**config.mk**
```make
export PLATFORM = asap7
export DESIGN_NAME = video_gen_param
export DESIGN_NICKNAME = d
export VERILOG_FILES = /design/src/rtl/video_pkg.sv /design/src/rtl/video_hue_window.sv /design/src/rtl/video_gen_param.sv
export SDC_FILE = /design/constraint.sdc
export NUM_CORES = 1
export LEC_CHECK = 0
export CORE_MARGIN = 2
export CORE_UTILIZATION = 42
export CORNER = WC
export DETAILED_ROUTE_END_ITERATION = 12
export DONT_BUFFER_PORTS = 1
export PLACE_DENSITY = 0.65
export SLEW_MARGIN = 20
export SYNTH_ARGS = -nofsm -noshare
export SYNTH_HDL_FRONTEND = slang
export SYNTH_SLANG_ARGS = --single-unit
```
**constraint.sdc**
```tcl
# times in ps, capacitances in fF
create_clock -name CLK -period 1216 [get_ports CLK]
set_clock_uncertainty 15 [all_clocks]
set_input_delay 121.6 -clock CLK [delete_from_list [all_inputs] [get_ports CLK]]
set_output_delay 121.6 -clock CLK [all_outputs]
set_load 3 [all_outputs]
```
**src/rtl/video_pkg.sv**
```systemverilog
// rtl/video_pkg.sv - level codes, hue constants, pixel record and hue phase offset helper
package video_pkg;

  localparam logic [3:0] LVL_SYNC     = 4'd0;
  localparam logic [3:0] LVL_BLANK    = 4'd1;
  localparam logic [3:0] LVL_BURST_LO = 4'd2;
  localparam logic [3:0] LVL_BURST_HI = 4'd3;
  localparam logic [3:0] LVL_LUMA_LO  = 4'd4;
  localparam logic [3:0] LVL_LUMA_HI  = 4'd5;

  localparam logic [3:0] HUE_GRAY    = 4'd0;
  localparam logic [3:0] HUE_DARK    = 4'd13;
  localparam logic [3:0] HUE_BLACK_A = 4'd14;
  localparam logic [3:0] HUE_BLACK_B = 4'd15;

  typedef struct packed {
    logic [3:0] cc;
    logic [1:0] ll;
    logic [2:0] emph;
    logic       sync;
    logic       burst;
    logic       picture;
  } pixel_t;

  localparam pixel_t PIXEL_RESET = '{cc: HUE_BLACK_B, ll: 2'd0, emph: 3'd0,
                                     sync: 1'b0, burst: 1'b0, picture: 1'b0};

  // Hues outside 1..12 have no chroma; they map to offset 0 so the window is still defined.
  function automatic logic [15:0] hue_offset(input logic [3:0] h, input int phases, input logic alt);
    logic [15:0] off;
    off = 16'd0;
    if (h >= 4'd1 && h <= 4'd12)
      off = 16'((int'(h) - 1) * (phases / 12));
    if (alt && off != 16'd0)
      off = 16'(phases) - off;
    return off;
  endfunction

endpackage

```
**src/rtl/video_hue_window.sv**
```systemverilog
// rtl/video_hue_window.sv - true while the subcarrier phase is in the positive half-cycle of a hue
module video_hue_window
  import video_pkg::*;
#(
  parameter int PHASES = 12
) (
  input  logic [3:0]                i_hue,
  input  logic [$clog2(PHASES)-1:0] i_phase,
  input  logic                      i_alt,
  output logic                      o_win
);

  localparam int PW = $clog2(PHASES);
  localparam int WW = PW + 1;
  localparam logic [WW-1:0] P_W    = WW'(PHASES);
  localparam logic [WW-1:0] HALF_W = WW'(PHASES / 2);

  logic [WW-1:0] w_off;
  logic [WW-1:0] w_sum;
  logic [WW-1:0] w_diff;

  assign w_off = WW'(hue_offset(i_hue, PHASES, i_alt));

  // Biasing by PHASES keeps the subtraction non-negative, so one conditional subtract is the modulo.
  assign w_sum  = {1'b0, i_phase} + P_W - w_off;
  assign w_diff = (w_sum >= P_W) ? w_sum - P_W : w_sum;
  assign o_win  = (w_diff < HALF_W);

endmodule

```
**src/rtl/video_gen_param.sv**
```systemverilog
// rtl/video_gen_param.sv - parametrised composite-video level generator with pixel strobe
module video_gen_param
  import video_pkg::*;
#(
  parameter int PHASES     = 12,
  parameter int PIX_DIV    = 8,
  parameter int PAL_ALT    = 0,
  parameter int BURST_HUE  = 8,
  parameter int EMPH_R_HUE = 4,
  parameter int EMPH_G_HUE = 8,
  parameter int EMPH_B_HUE = 12
) (
  input  logic                      CLK,
  input  logic                      RES,
  input  logic                      line_start,
  input  logic [3:0]                cc,
  input  logic [1:0]                ll,
  input  logic [2:0]                emph,
  input  logic                      sync,
  input  logic                      burst,
  input  logic                      picture,
  output logic                      pix_stb,
  output logic [$clog2(PHASES)-1:0] phase,
  output logic [3:0]                vout_level,
  output logic                      tint
);

  localparam int PW = $clog2(PHASES);
  localparam int CW = $clog2(PIX_DIV);

  logic [PW-1:0] r_phase;
  logic [CW-1:0] r_pix_cnt;
  logic          r_alt;
  pixel_t        r_pix;
  logic [3:0]    r_level;
  logic          r_tint;

  logic       w_win_pix;
  logic       w_win_burst;
  logic       w_win_r;
  logic       w_win_g;
  logic       w_win_b;
  logic [3:0] w_luma_lo;
  logic [3:0] w_luma_hi;

  assign pix_stb = (r_pix_cnt == CW'(PIX_DIV - 1));

  always_ff @(posedge CLK) begin
    if (RES) begin
      r_phase   <= '0;
      r_pix_cnt <= '0;
      r_alt     <= 1'b0;
      r_pix     <= PIXEL_RESET;
    end else begin
      r_phase   <= (r_phase == PW'(PHASES - 1)) ? '0 : r_phase + PW'(1);
      r_pix_cnt <= pix_stb ? '0 : r_pix_cnt + CW'(1);
      if (PAL_ALT != 0 && line_start)
        r_alt <= ~r_alt;
      if (pix_stb)
        r_pix <= '{cc: cc, ll: ll, emph: emph, sync: sync, burst: burst, picture: picture};
    end
  end

  video_hue_window #(.PHASES(PHASES)) u_win_pix (
    .i_hue(r_pix.cc), .i_phase(r_phase), .i_alt(r_alt), .o_win(w_win_pix));
  video_hue_window #(.PHASES(PHASES)) u_win_burst (
    .i_hue(4'(BURST_HUE)), .i_phase(r_phase), .i_alt(r_alt), .o_win(w_win_burst));
  video_hue_window #(.PHASES(PHASES)) u_win_r (
    .i_hue(4'(EMPH_R_HUE)), .i_phase(r_phase), .i_alt(r_alt), .o_win(w_win_r));
  video_hue_window #(.PHASES(PHASES)) u_win_g (
    .i_hue(4'(EMPH_G_HUE)), .i_phase(r_phase), .i_alt(r_alt), .o_win(w_win_g));
  video_hue_window #(.PHASES(PHASES)) u_win_b (
    .i_hue(4'(EMPH_B_HUE)), .i_phase(r_phase), .i_alt(r_alt), .o_win(w_win_b));

  assign w_luma_lo = LVL_LUMA_LO + {1'b0, r_pix.ll, 1'b0};
  assign w_luma_hi = LVL_LUMA_HI + {1'b0, r_pix.ll, 1'b0};

  // Re-evaluated every clock from the held pixel, so chroma keeps toggling within a pixel.
  always_ff @(posedge CLK) begin
    if (RES) begin
      r_level <= LVL_BLANK;
      r_tint  <= 1'b0;
    end else begin
      r_tint <= r_pix.picture & ~r_pix.sync & ~r_pix.burst &
                (|(r_pix.emph & {w_win_b, w_win_g, w_win_r}));
      if (r_pix.sync)
        r_level <= LVL_SYNC;
      else if (r_pix.burst)
        r_level <= w_win_burst ? LVL_BURST_HI : LVL_BURST_LO;
      else if (!r_pix.picture || r_pix.cc == HUE_BLACK_A || r_pix.cc == HUE_BLACK_B)
        r_level <= LVL_BLANK;
      else if (r_pix.cc == HUE_GRAY)
        r_level <= w_luma_hi;
      else if (r_pix.cc == HUE_DARK)
        r_level <= w_luma_lo;
      else
        r_level <= w_win_pix ? w_luma_hi : w_luma_lo;
    end
  end

  assign phase      = r_phase;
  assign vout_level = r_level;
  assign tint       = r_tint;

endmodule

```
==> parameters.txt, run 1 <==
Parameter                              Value

Critical path
  Data arrival, critical path ... 695 ps
  Reg2reg start ... r_pix[11]$_SDFFE_PP1P_
  Critical path type ... register to register
  End of the worst register-to-register path ... vout_level[0]$_SDFF_PP1_
  Crit-path max FO ... 8
  Worst setup EP type ... register
  Number of cells traversed by the worst register-to-register path ... 10
  Critical Path Sink ... vout_level[0]$_SDFF_PP1_
  Crit. Startpoint ... r_pix[11]$_SDFFE_PP1P_
  Required time of the worst setup path ... 1259 ps
  Slack of the worst reg-to-reg path ... 565 ps
  Critical path launch point type ... register

Placement
  Final HPWL from detailed placement ... 276 µm
  Number of port buffers ... 0
  Placer Congestion ... 0.490
  Post-place setup slack ... 569 ps

Clocking
  Clock tree from TritonCTS ... built
  Quantity of gates resized following cts ... 0
  H-tree depth ... 1
  Largest buffer count on any clock path ... 2
  Setup repair bufs after CTS ... 0
  Total number of clock tree sinks ... 24
  Root cell of the clock tree ... BUFx2
  Clock slew at the register clock pins of the worst setup and hold paths ... 63 ps
  Clock Latency Late Sink ... 72 ps
  Clock buffer count from CTS ... 3
  Hold Buf Count CTS ... 0

Yosys
  Biggest area contributors in the synthesized netlist ... DFFHQNx1 34%, OA211x2 7.9%, NAND2x1 5.9%, BUFx2 4.9%, XNOR2x2 3.9%
  Area share of the largest cell type after synthesis ... 0.337
  Net count of the mapped netlist ... 183
  Number of instances in the synthesized netlist ... 167
  Syn Area/Cell ... 0.124 µm²
  Most common cell in the synthesized netlist ... DFFHQNx1
  Yosys warns ... 1
  Number of distinct standard cells referenced by the synthesized netlist ... 35
  Post-synth top area cell ... DFFHQNx1
  Number of synthesized register bits ... 24
  Post-synthesis sequential area ratio ... 0.337
  Commonest cells in the netlist ... 24 x DFFHQNx1, 18 x INVx1, 14 x BUFx2, 14 x NAND2x1, 14 x OA211x2
  FFs w/ async S/R, synth ... 0
  Netlist Area Pre-Place ... 20.8 µm²
  Most used flip-flop cell after synthesis ... DFFHQNx1

Routing
  Wire per inst ... 1.67 µm
  M2 Wirelength ... 137 µm
  Final routed DRC violation total ... 0
  Routed via count divided by cell count ... 6.26
  Total Routed Length ... 339 µm
  Total M3 wirelength after detailed routing ... 159 µm
  Detailed Routing Iterations Pass 1 ... 2
  Initial detailed-routing violation count ... 29
  Routed wl M4 ... 29 µm
  Post-DRT Antenna Nets ... 0
  Vias after detailed routing ... 1,270

Flow run
  MaxCap Viol Count ... 0

Timing
  RSZ-0062 raised after global routing ... no
  Number of slew-limit violations in the final report ... 0
  Clock period minus final worst setup slack ... 651 ps
  Maximum clock rate ... 1540 MHz
  Setup violators final ... 0
  Ratio of final minimum period to clock period ... 0.535
  Max-Slew Margin vs Limit ... 0.543
  Final hold violation count ... 0
  Total negative setup slack ... 0 ps
  Worst-margin pin slew ... 146 ps
  Worst-case setup margin in the final layout ... 565 ps

GRT
  Global-route wire length before repair ... 546 µm
  Total GRT Usage ... 0.0340
  GR Overflow Total ... 0
  Largest net degree at the start of global routing ... 23
  Vias in the first global route ... 1,163

Floorplan
  Height of the chip ... 11.0 µm
  Die boundary width ... 11.0 µm
  Number of placed I/O pins ... 25
  Die outline area ... 122 µm²
  Effective utilization at floorplan ... 0.442
  Number of rows created at floorplan ... 25
  Placeable core region ... 47.0 µm²

Cells and area
  Area growth from synthesis to final layout ... 0.982%
  Final antenna diode count ... 0
  Final #Nets ... 170
  Proportion of layout cells with a drive suffix above 1 ... 0.366

Power and ir drop
  Cell leakage power ... 269 nW
  Power per unit of standard cell area ... 1520 mW/mm²
  Peak supply drop ... 464 µV
  Total Power ... 0.0319 mW

Hold path
  Worst min-delay path class ... input pin to register
  Hold Crit Depth ... 1

Outcome
  Status ... completed
## sequential cells by signal, indices dropped and copies added (netlist names)
name and count:
phase 4, r_pix 12, r_pix_cnt 3, tint 1, vout_level 4
## worst min path at each step
stage | startpoint | endpoint | slack, ps
after floorplan | r_pix[7]$_SDFFE_PP0P_ | vout_level[2]$_SDFF_PP0_ | 66
after global placement | r_pix[7]$_SDFFE_PP0P_ | vout_level[2]$_SDFF_PP0_ | 68
after detailed placement | r_pix[7]$_SDFFE_PP0P_ | vout_level[2]$_SDFF_PP0_ | 68
after CTS | RES | phase[2]$_SDFF_PP0_ | 11
after global routing | RES | phase[2]$_SDFF_PP0_ | 6
final | RES | phase[2]$_SDFF_PP0_ | 13
## worst max-delay path, stage by stage (launching register included)
cell	delay [ps]
DFFHQNx1	131
OR3x1	81
OA21x2	38
AND3x1	30
FAx1	69
INVx1	42
OR3x1	49
OA211x2	53
AO221x1	51
NAND3x1	26
AO221x2	50
## per-stage QoR
step | hold WS (ps) | cells | cell area [µm²] | util
global route | 6.45 | 203 | 21.0 | 0.447
CTS | 11.4 | 203 | 21.0 | 0.447
global placement | 67.8 | 199 | 20.7 | 0.439
floorplan | 65.7 | 167 | 20.8 | -
finish | 12.6 | 203 | 21.0 | 0.447
detailed placement | 67.7 | 199 | 20.7 | 0.439
## metal layers
metal | GRT usage | vias to the layer above | part of all wire
M1 | - | 519 | -
M4 | 0.0157 | 15 | 0.086
M6 | 0 | 0 | 0
M7 | 0 | - | 0
M3 | 0.0641 | 69 | 0.47
M5 | 0.0107 | 0 | 0.038
M2 | 0.0747 | 667 | 0.40
## cells in the final DEF, fill, tap and decap left out, drive strengths merged
cell type,synthesis,routed
AND3,8,8
XOR2,2,2
AOI211,1,1
AOI221,1,1
OR3,4,4
NAND3,1,1
AO21,8,8
OA33,1,1
AO221,3,3
FA,1,1
OA211,14,14
XNOR2,6,6
AND2,8,8
OA21,6,6
OR4,1,1
BUF,19,5
AOI21,1,1
OAI21,3,3
OA222,1,1
AND4,2,2
NOR2,8,8
DFFHQN,24,24
NAND2,14,14
INV,20,20
AO22,1,1
OR2,9,9
## power breakdown
part	total (mW)	switching, mW	internal [mW]	leakage [nW]
clock network	0.00855	0.00538	0.00316	4.71
logic	0.00354	0.00153	0.00180	199
registers	0.0198	0.000863	0.0189	66.1
total	0.0319	0.00778	0.0238	269
## area by class of cell
class / count / area (µm²)
fillers: 254 / 26.0
multi-input cells: 104 / 11.2
flip-flops and latches: 24 / 7.00
well taps: 50 / 1.46
inverters: 20 / 0.919
clock buffers: 4 / 0.335
repair buffers: 1 / 0.0729
## cell families (layout without fill, tap and decap cells)
logic type | after synthesis | count (layout) | synth area share
and+or+nand+nor | 55 | 55 | 0.241
AOI/OAI and AO/OA | 40 | 40 | 0.226
buffers and inverters | 39 | 25 | 0.124
DFF | 24 | 24 | 0.337
xor gates and xnor gates | 8 | 8 | 0.0624
adders and majority gates | 1 | 1 | 0.00982
(Power assumes the default switching activity.)
==> run 2: changes to the inputs <==
clock period = 630 ps   (was 1216 ps; I/O delays follow)
==> run 2 against run 1 <==
Combinational power grew 140%. Maximum frequency grew 12%. Largest power group unchanged. First-iteration DRC count shrank 38%. Die area is the same. Via count grew 2.8%. Wire length shrank 2.1%. Total power grew 92%. Cell count grew 9.9%.
==> parameters.txt, run 2 (same netlist as run 1, synthesis figures left out) <==
Parameter                              Value

Floorplan
  Height of the chip ... 11.0 µm (unchanged)
  Number of placed I/O pins ... 25 (unchanged)
  Placeable core region ... 47.0 µm² (unchanged)
  Number of rows created at floorplan ... 25 (unchanged)
  Die outline area ... 122 µm² (unchanged)
  Effective utilization at floorplan ... 0.442 (unchanged)
  Die boundary width ... 11.0 µm (unchanged)

Timing
  Ratio of final minimum period to clock period ... 0.924 (was 0.535)
  Total negative setup slack ... 0 ps (unchanged)
  Clock period minus final worst setup slack ... 582 ps (was 651 ps)
  Setup violators final ... 0 (unchanged)
  Maximum clock rate ... 1720 MHz (was 1540 MHz)
  RSZ-0062 raised after global routing ... no (unchanged)
  Final hold violation count ... 0 (unchanged)
  Hold_ws ... 11.7 ps (was 12.6 ps)
  Number of slew-limit violations in the final report ... 0 (unchanged)
  Max-Slew Margin vs Limit ... 0.604 (was 0.543)
  Worst-margin pin slew ... 127 ps (was 146 ps)

Routing
  Initial detailed-routing violation count ... 18 (was 29)
  Detailed Routing Iterations Pass 1 ... 2 (unchanged)
  Vias after detailed routing ... 1,306 (was 1,270)
  Post-DRT Antenna Nets ... 0 (unchanged)
  Final routed DRC violation total ... 0 (unchanged)
  Routed via count divided by cell count ... 5.86 (was 6.26)
  Wire per inst ... 1.49 µm (was 1.67 µm)
  Total Routed Length ... 332 µm (was 339 µm)

Outcome
  Status ... completed (unchanged)

Cells and area
  Area growth from synthesis to final layout ... 8.35% (was 0.982%)
  Largest register FFs ... 12 (unchanged)
  Commonest non-fill, non-tap cells in the layout ... 24 x DFFHQNx1, 22 x BUFx2, 18 x INVx1 (was 24 x DFFHQNx1, 18 x INVx1, 14 x NAND2x1, 14 x OA211x2, 9 x OR2x2)
  Most common cell after layout, fill and taps aside ... DFFHQNx1 (unchanged)
  Register name with the most flops ... r_pix (unchanged)
  Final antenna diode count ... 0 (unchanged)
  Filler instances ... 248 (was 254)
  Area of the multi-input gates ... 11.2 µm² (unchanged)
  FF+latch area ... 7.00 µm² (unchanged)
  Final #Nets ... 190 (was 170)
  Proportion of layout cells with a drive suffix above 1 ... 0.439 (was 0.366)

Critical path
  Slack of the worst reg-to-reg path ... 48 ps (was 565 ps)
  Critical Path Sink ... vout_level[0]$_SDFF_PP1_ (unchanged)
  Worst setup EP type ... register (unchanged)
  Required time of the worst setup path ... 668 ps (was 1259 ps)
  Reg2reg start ... r_pix[9]$_SDFFE_PP1P_ (was r_pix[11]$_SDFFE_PP1P_)
  Critical path type ... register to register (unchanged)
  Critical path launch point type ... register (unchanged)
  Data arrival, critical path ... 620 ps (was 695 ps)
  Number of cells traversed by the worst register-to-register path ... 10 (unchanged)
  Crit-path max FO ... 6 (was 8)
  End of the worst register-to-register path ... vout_level[0]$_SDFF_PP1_ (unchanged)
  Crit. Startpoint ... r_pix[9]$_SDFFE_PP1P_ (was r_pix[11]$_SDFFE_PP1P_)

GRT
  Vias in the first global route ... 1,200 (was 1,163)
  Total GRT Usage ... 0.0331 (was 0.0340)
  Global-route wire length before repair ... 542 µm (was 546 µm)
  GR Overflow Total ... 0 (unchanged)
  Largest net degree at the start of global routing ... 16 (was 23)

Power and ir drop
  Peak supply drop ... 719 µV (was 464 µV)
  Cell leakage power ... 300 nW (was 269 nW)
  Power per unit of standard cell area ... 2720 mW/mm² (was 1520 mW/mm²)

Flow run
  MaxCap Viol Count ... 0 (unchanged)

Clocking
  Quantity of gates resized following cts ... 0 (unchanged)
  Root cell of the clock tree ... BUFx2 (unchanged)
  H-tree depth ... 1 (unchanged)
  Clock slew at the register clock pins of the worst setup and hold paths ... 65 ps (was 63 ps)
  Total number of clock tree sinks ... 24 (unchanged)
  Clock Latency Late Sink ... 74 ps (was 72 ps)
  Clock tree from TritonCTS ... built (unchanged)
  Clock buffer count from CTS ... 3 (unchanged)
  Largest buffer count on any clock path ... 2 (unchanged)

Placement
  Number of port buffers ... 0 (unchanged)
  Final HPWL from detailed placement ... 272 µm (was 276 µm)
  Placer Congestion ... 0.490 (about the same)

Hold path
  Worst min-delay path class ... input pin to register (unchanged)
==> run 2: worst min-delay path by stage <==
| stage | start | endpoint | slack, ps | depth (start not counted) |
|---|---|---|---|---|
| 2_1_floorplan | r_pix[7]$_SDFFE_PP0P_ | vout_level[2]$_SDFF_PP0_ | 66 | 1 |
| 3_3_place_gp | RES | phase[2]$_SDFF_PP0_ | 42 | 1 |
| 3_5_place_dp | RES | phase[2]$_SDFF_PP0_ | 43 | 1 |
| 4_1_cts | cc[3] | r_pix[11]$_SDFFE_PP1P_ | 2 | 2 |
| 5_1_grt | sync | r_pix[2]$_SDFFE_PP0P_ | 6 | 2 |
| 6_report | sync | r_pix[2]$_SDFFE_PP0P_ | 12 | 2 |
==> run 2: power breakdown <==
part,internal [mW],switching (mW),total (mW)
sequential,0.0364,0.00123,0.0377
combinational,0.00442,0.00382,0.00847
clock,0.00444,0.0107,0.0151
total,0.0453,0.0157,0.0613
==> run 2: critical path, cell delays in order, from the launching register on <==
cell      delay [ps]
DFFHQNx1         125
OR3x1             63
OA21x2            30
AND3x1            30
FAx1              39
INVx1             33
OR3x1             47
OA211x2           52
AO221x1           51
NAND3x1           26
AO221x2           50
==> run 2: what timing repair did <==
item	in CTS	in global routing
setup buffers	0	0
hold buffers	8	4
hold endpoints to repair	12	4
==> run 2: final cells by class <==
cell class | count | share of cell area
Clock buffer | 3 | 0.00971
Clock inverter | 1 | 0.00324
Inverter | 20 | 0.0408
Multi-Input combinational cell | 104 | 0.498
Sequential cell | 24 | 0.311
Tap cell | 50 | 0.0647
Timing Repair Buffer | 21 | 0.0731
==> run 2: per-layer routing <==
layer	routed length [µm]	track usage
M2	132	0.0681
M3	153	0.0619
M4	29	0.0205
M5	16	0.0114
M6	0	0
M7	0	0
==> run 2: through the flow <==
stage	cells	total power, mW	worst slack [ps]	area (µm²)	utilization
after global placement	205	0.0464	56.3	21.1	0.449
after detailed placement	207	0.0465	54.8	21.4	0.454
after floorplan	167	0.0466	26.7	20.8	-
final	223	0.0613	47.8	22.5	0.479
after CTS	219	0.0613	44.6	22.2	0.473
after global routing	223	0.0630	30.9	22.5	0.479
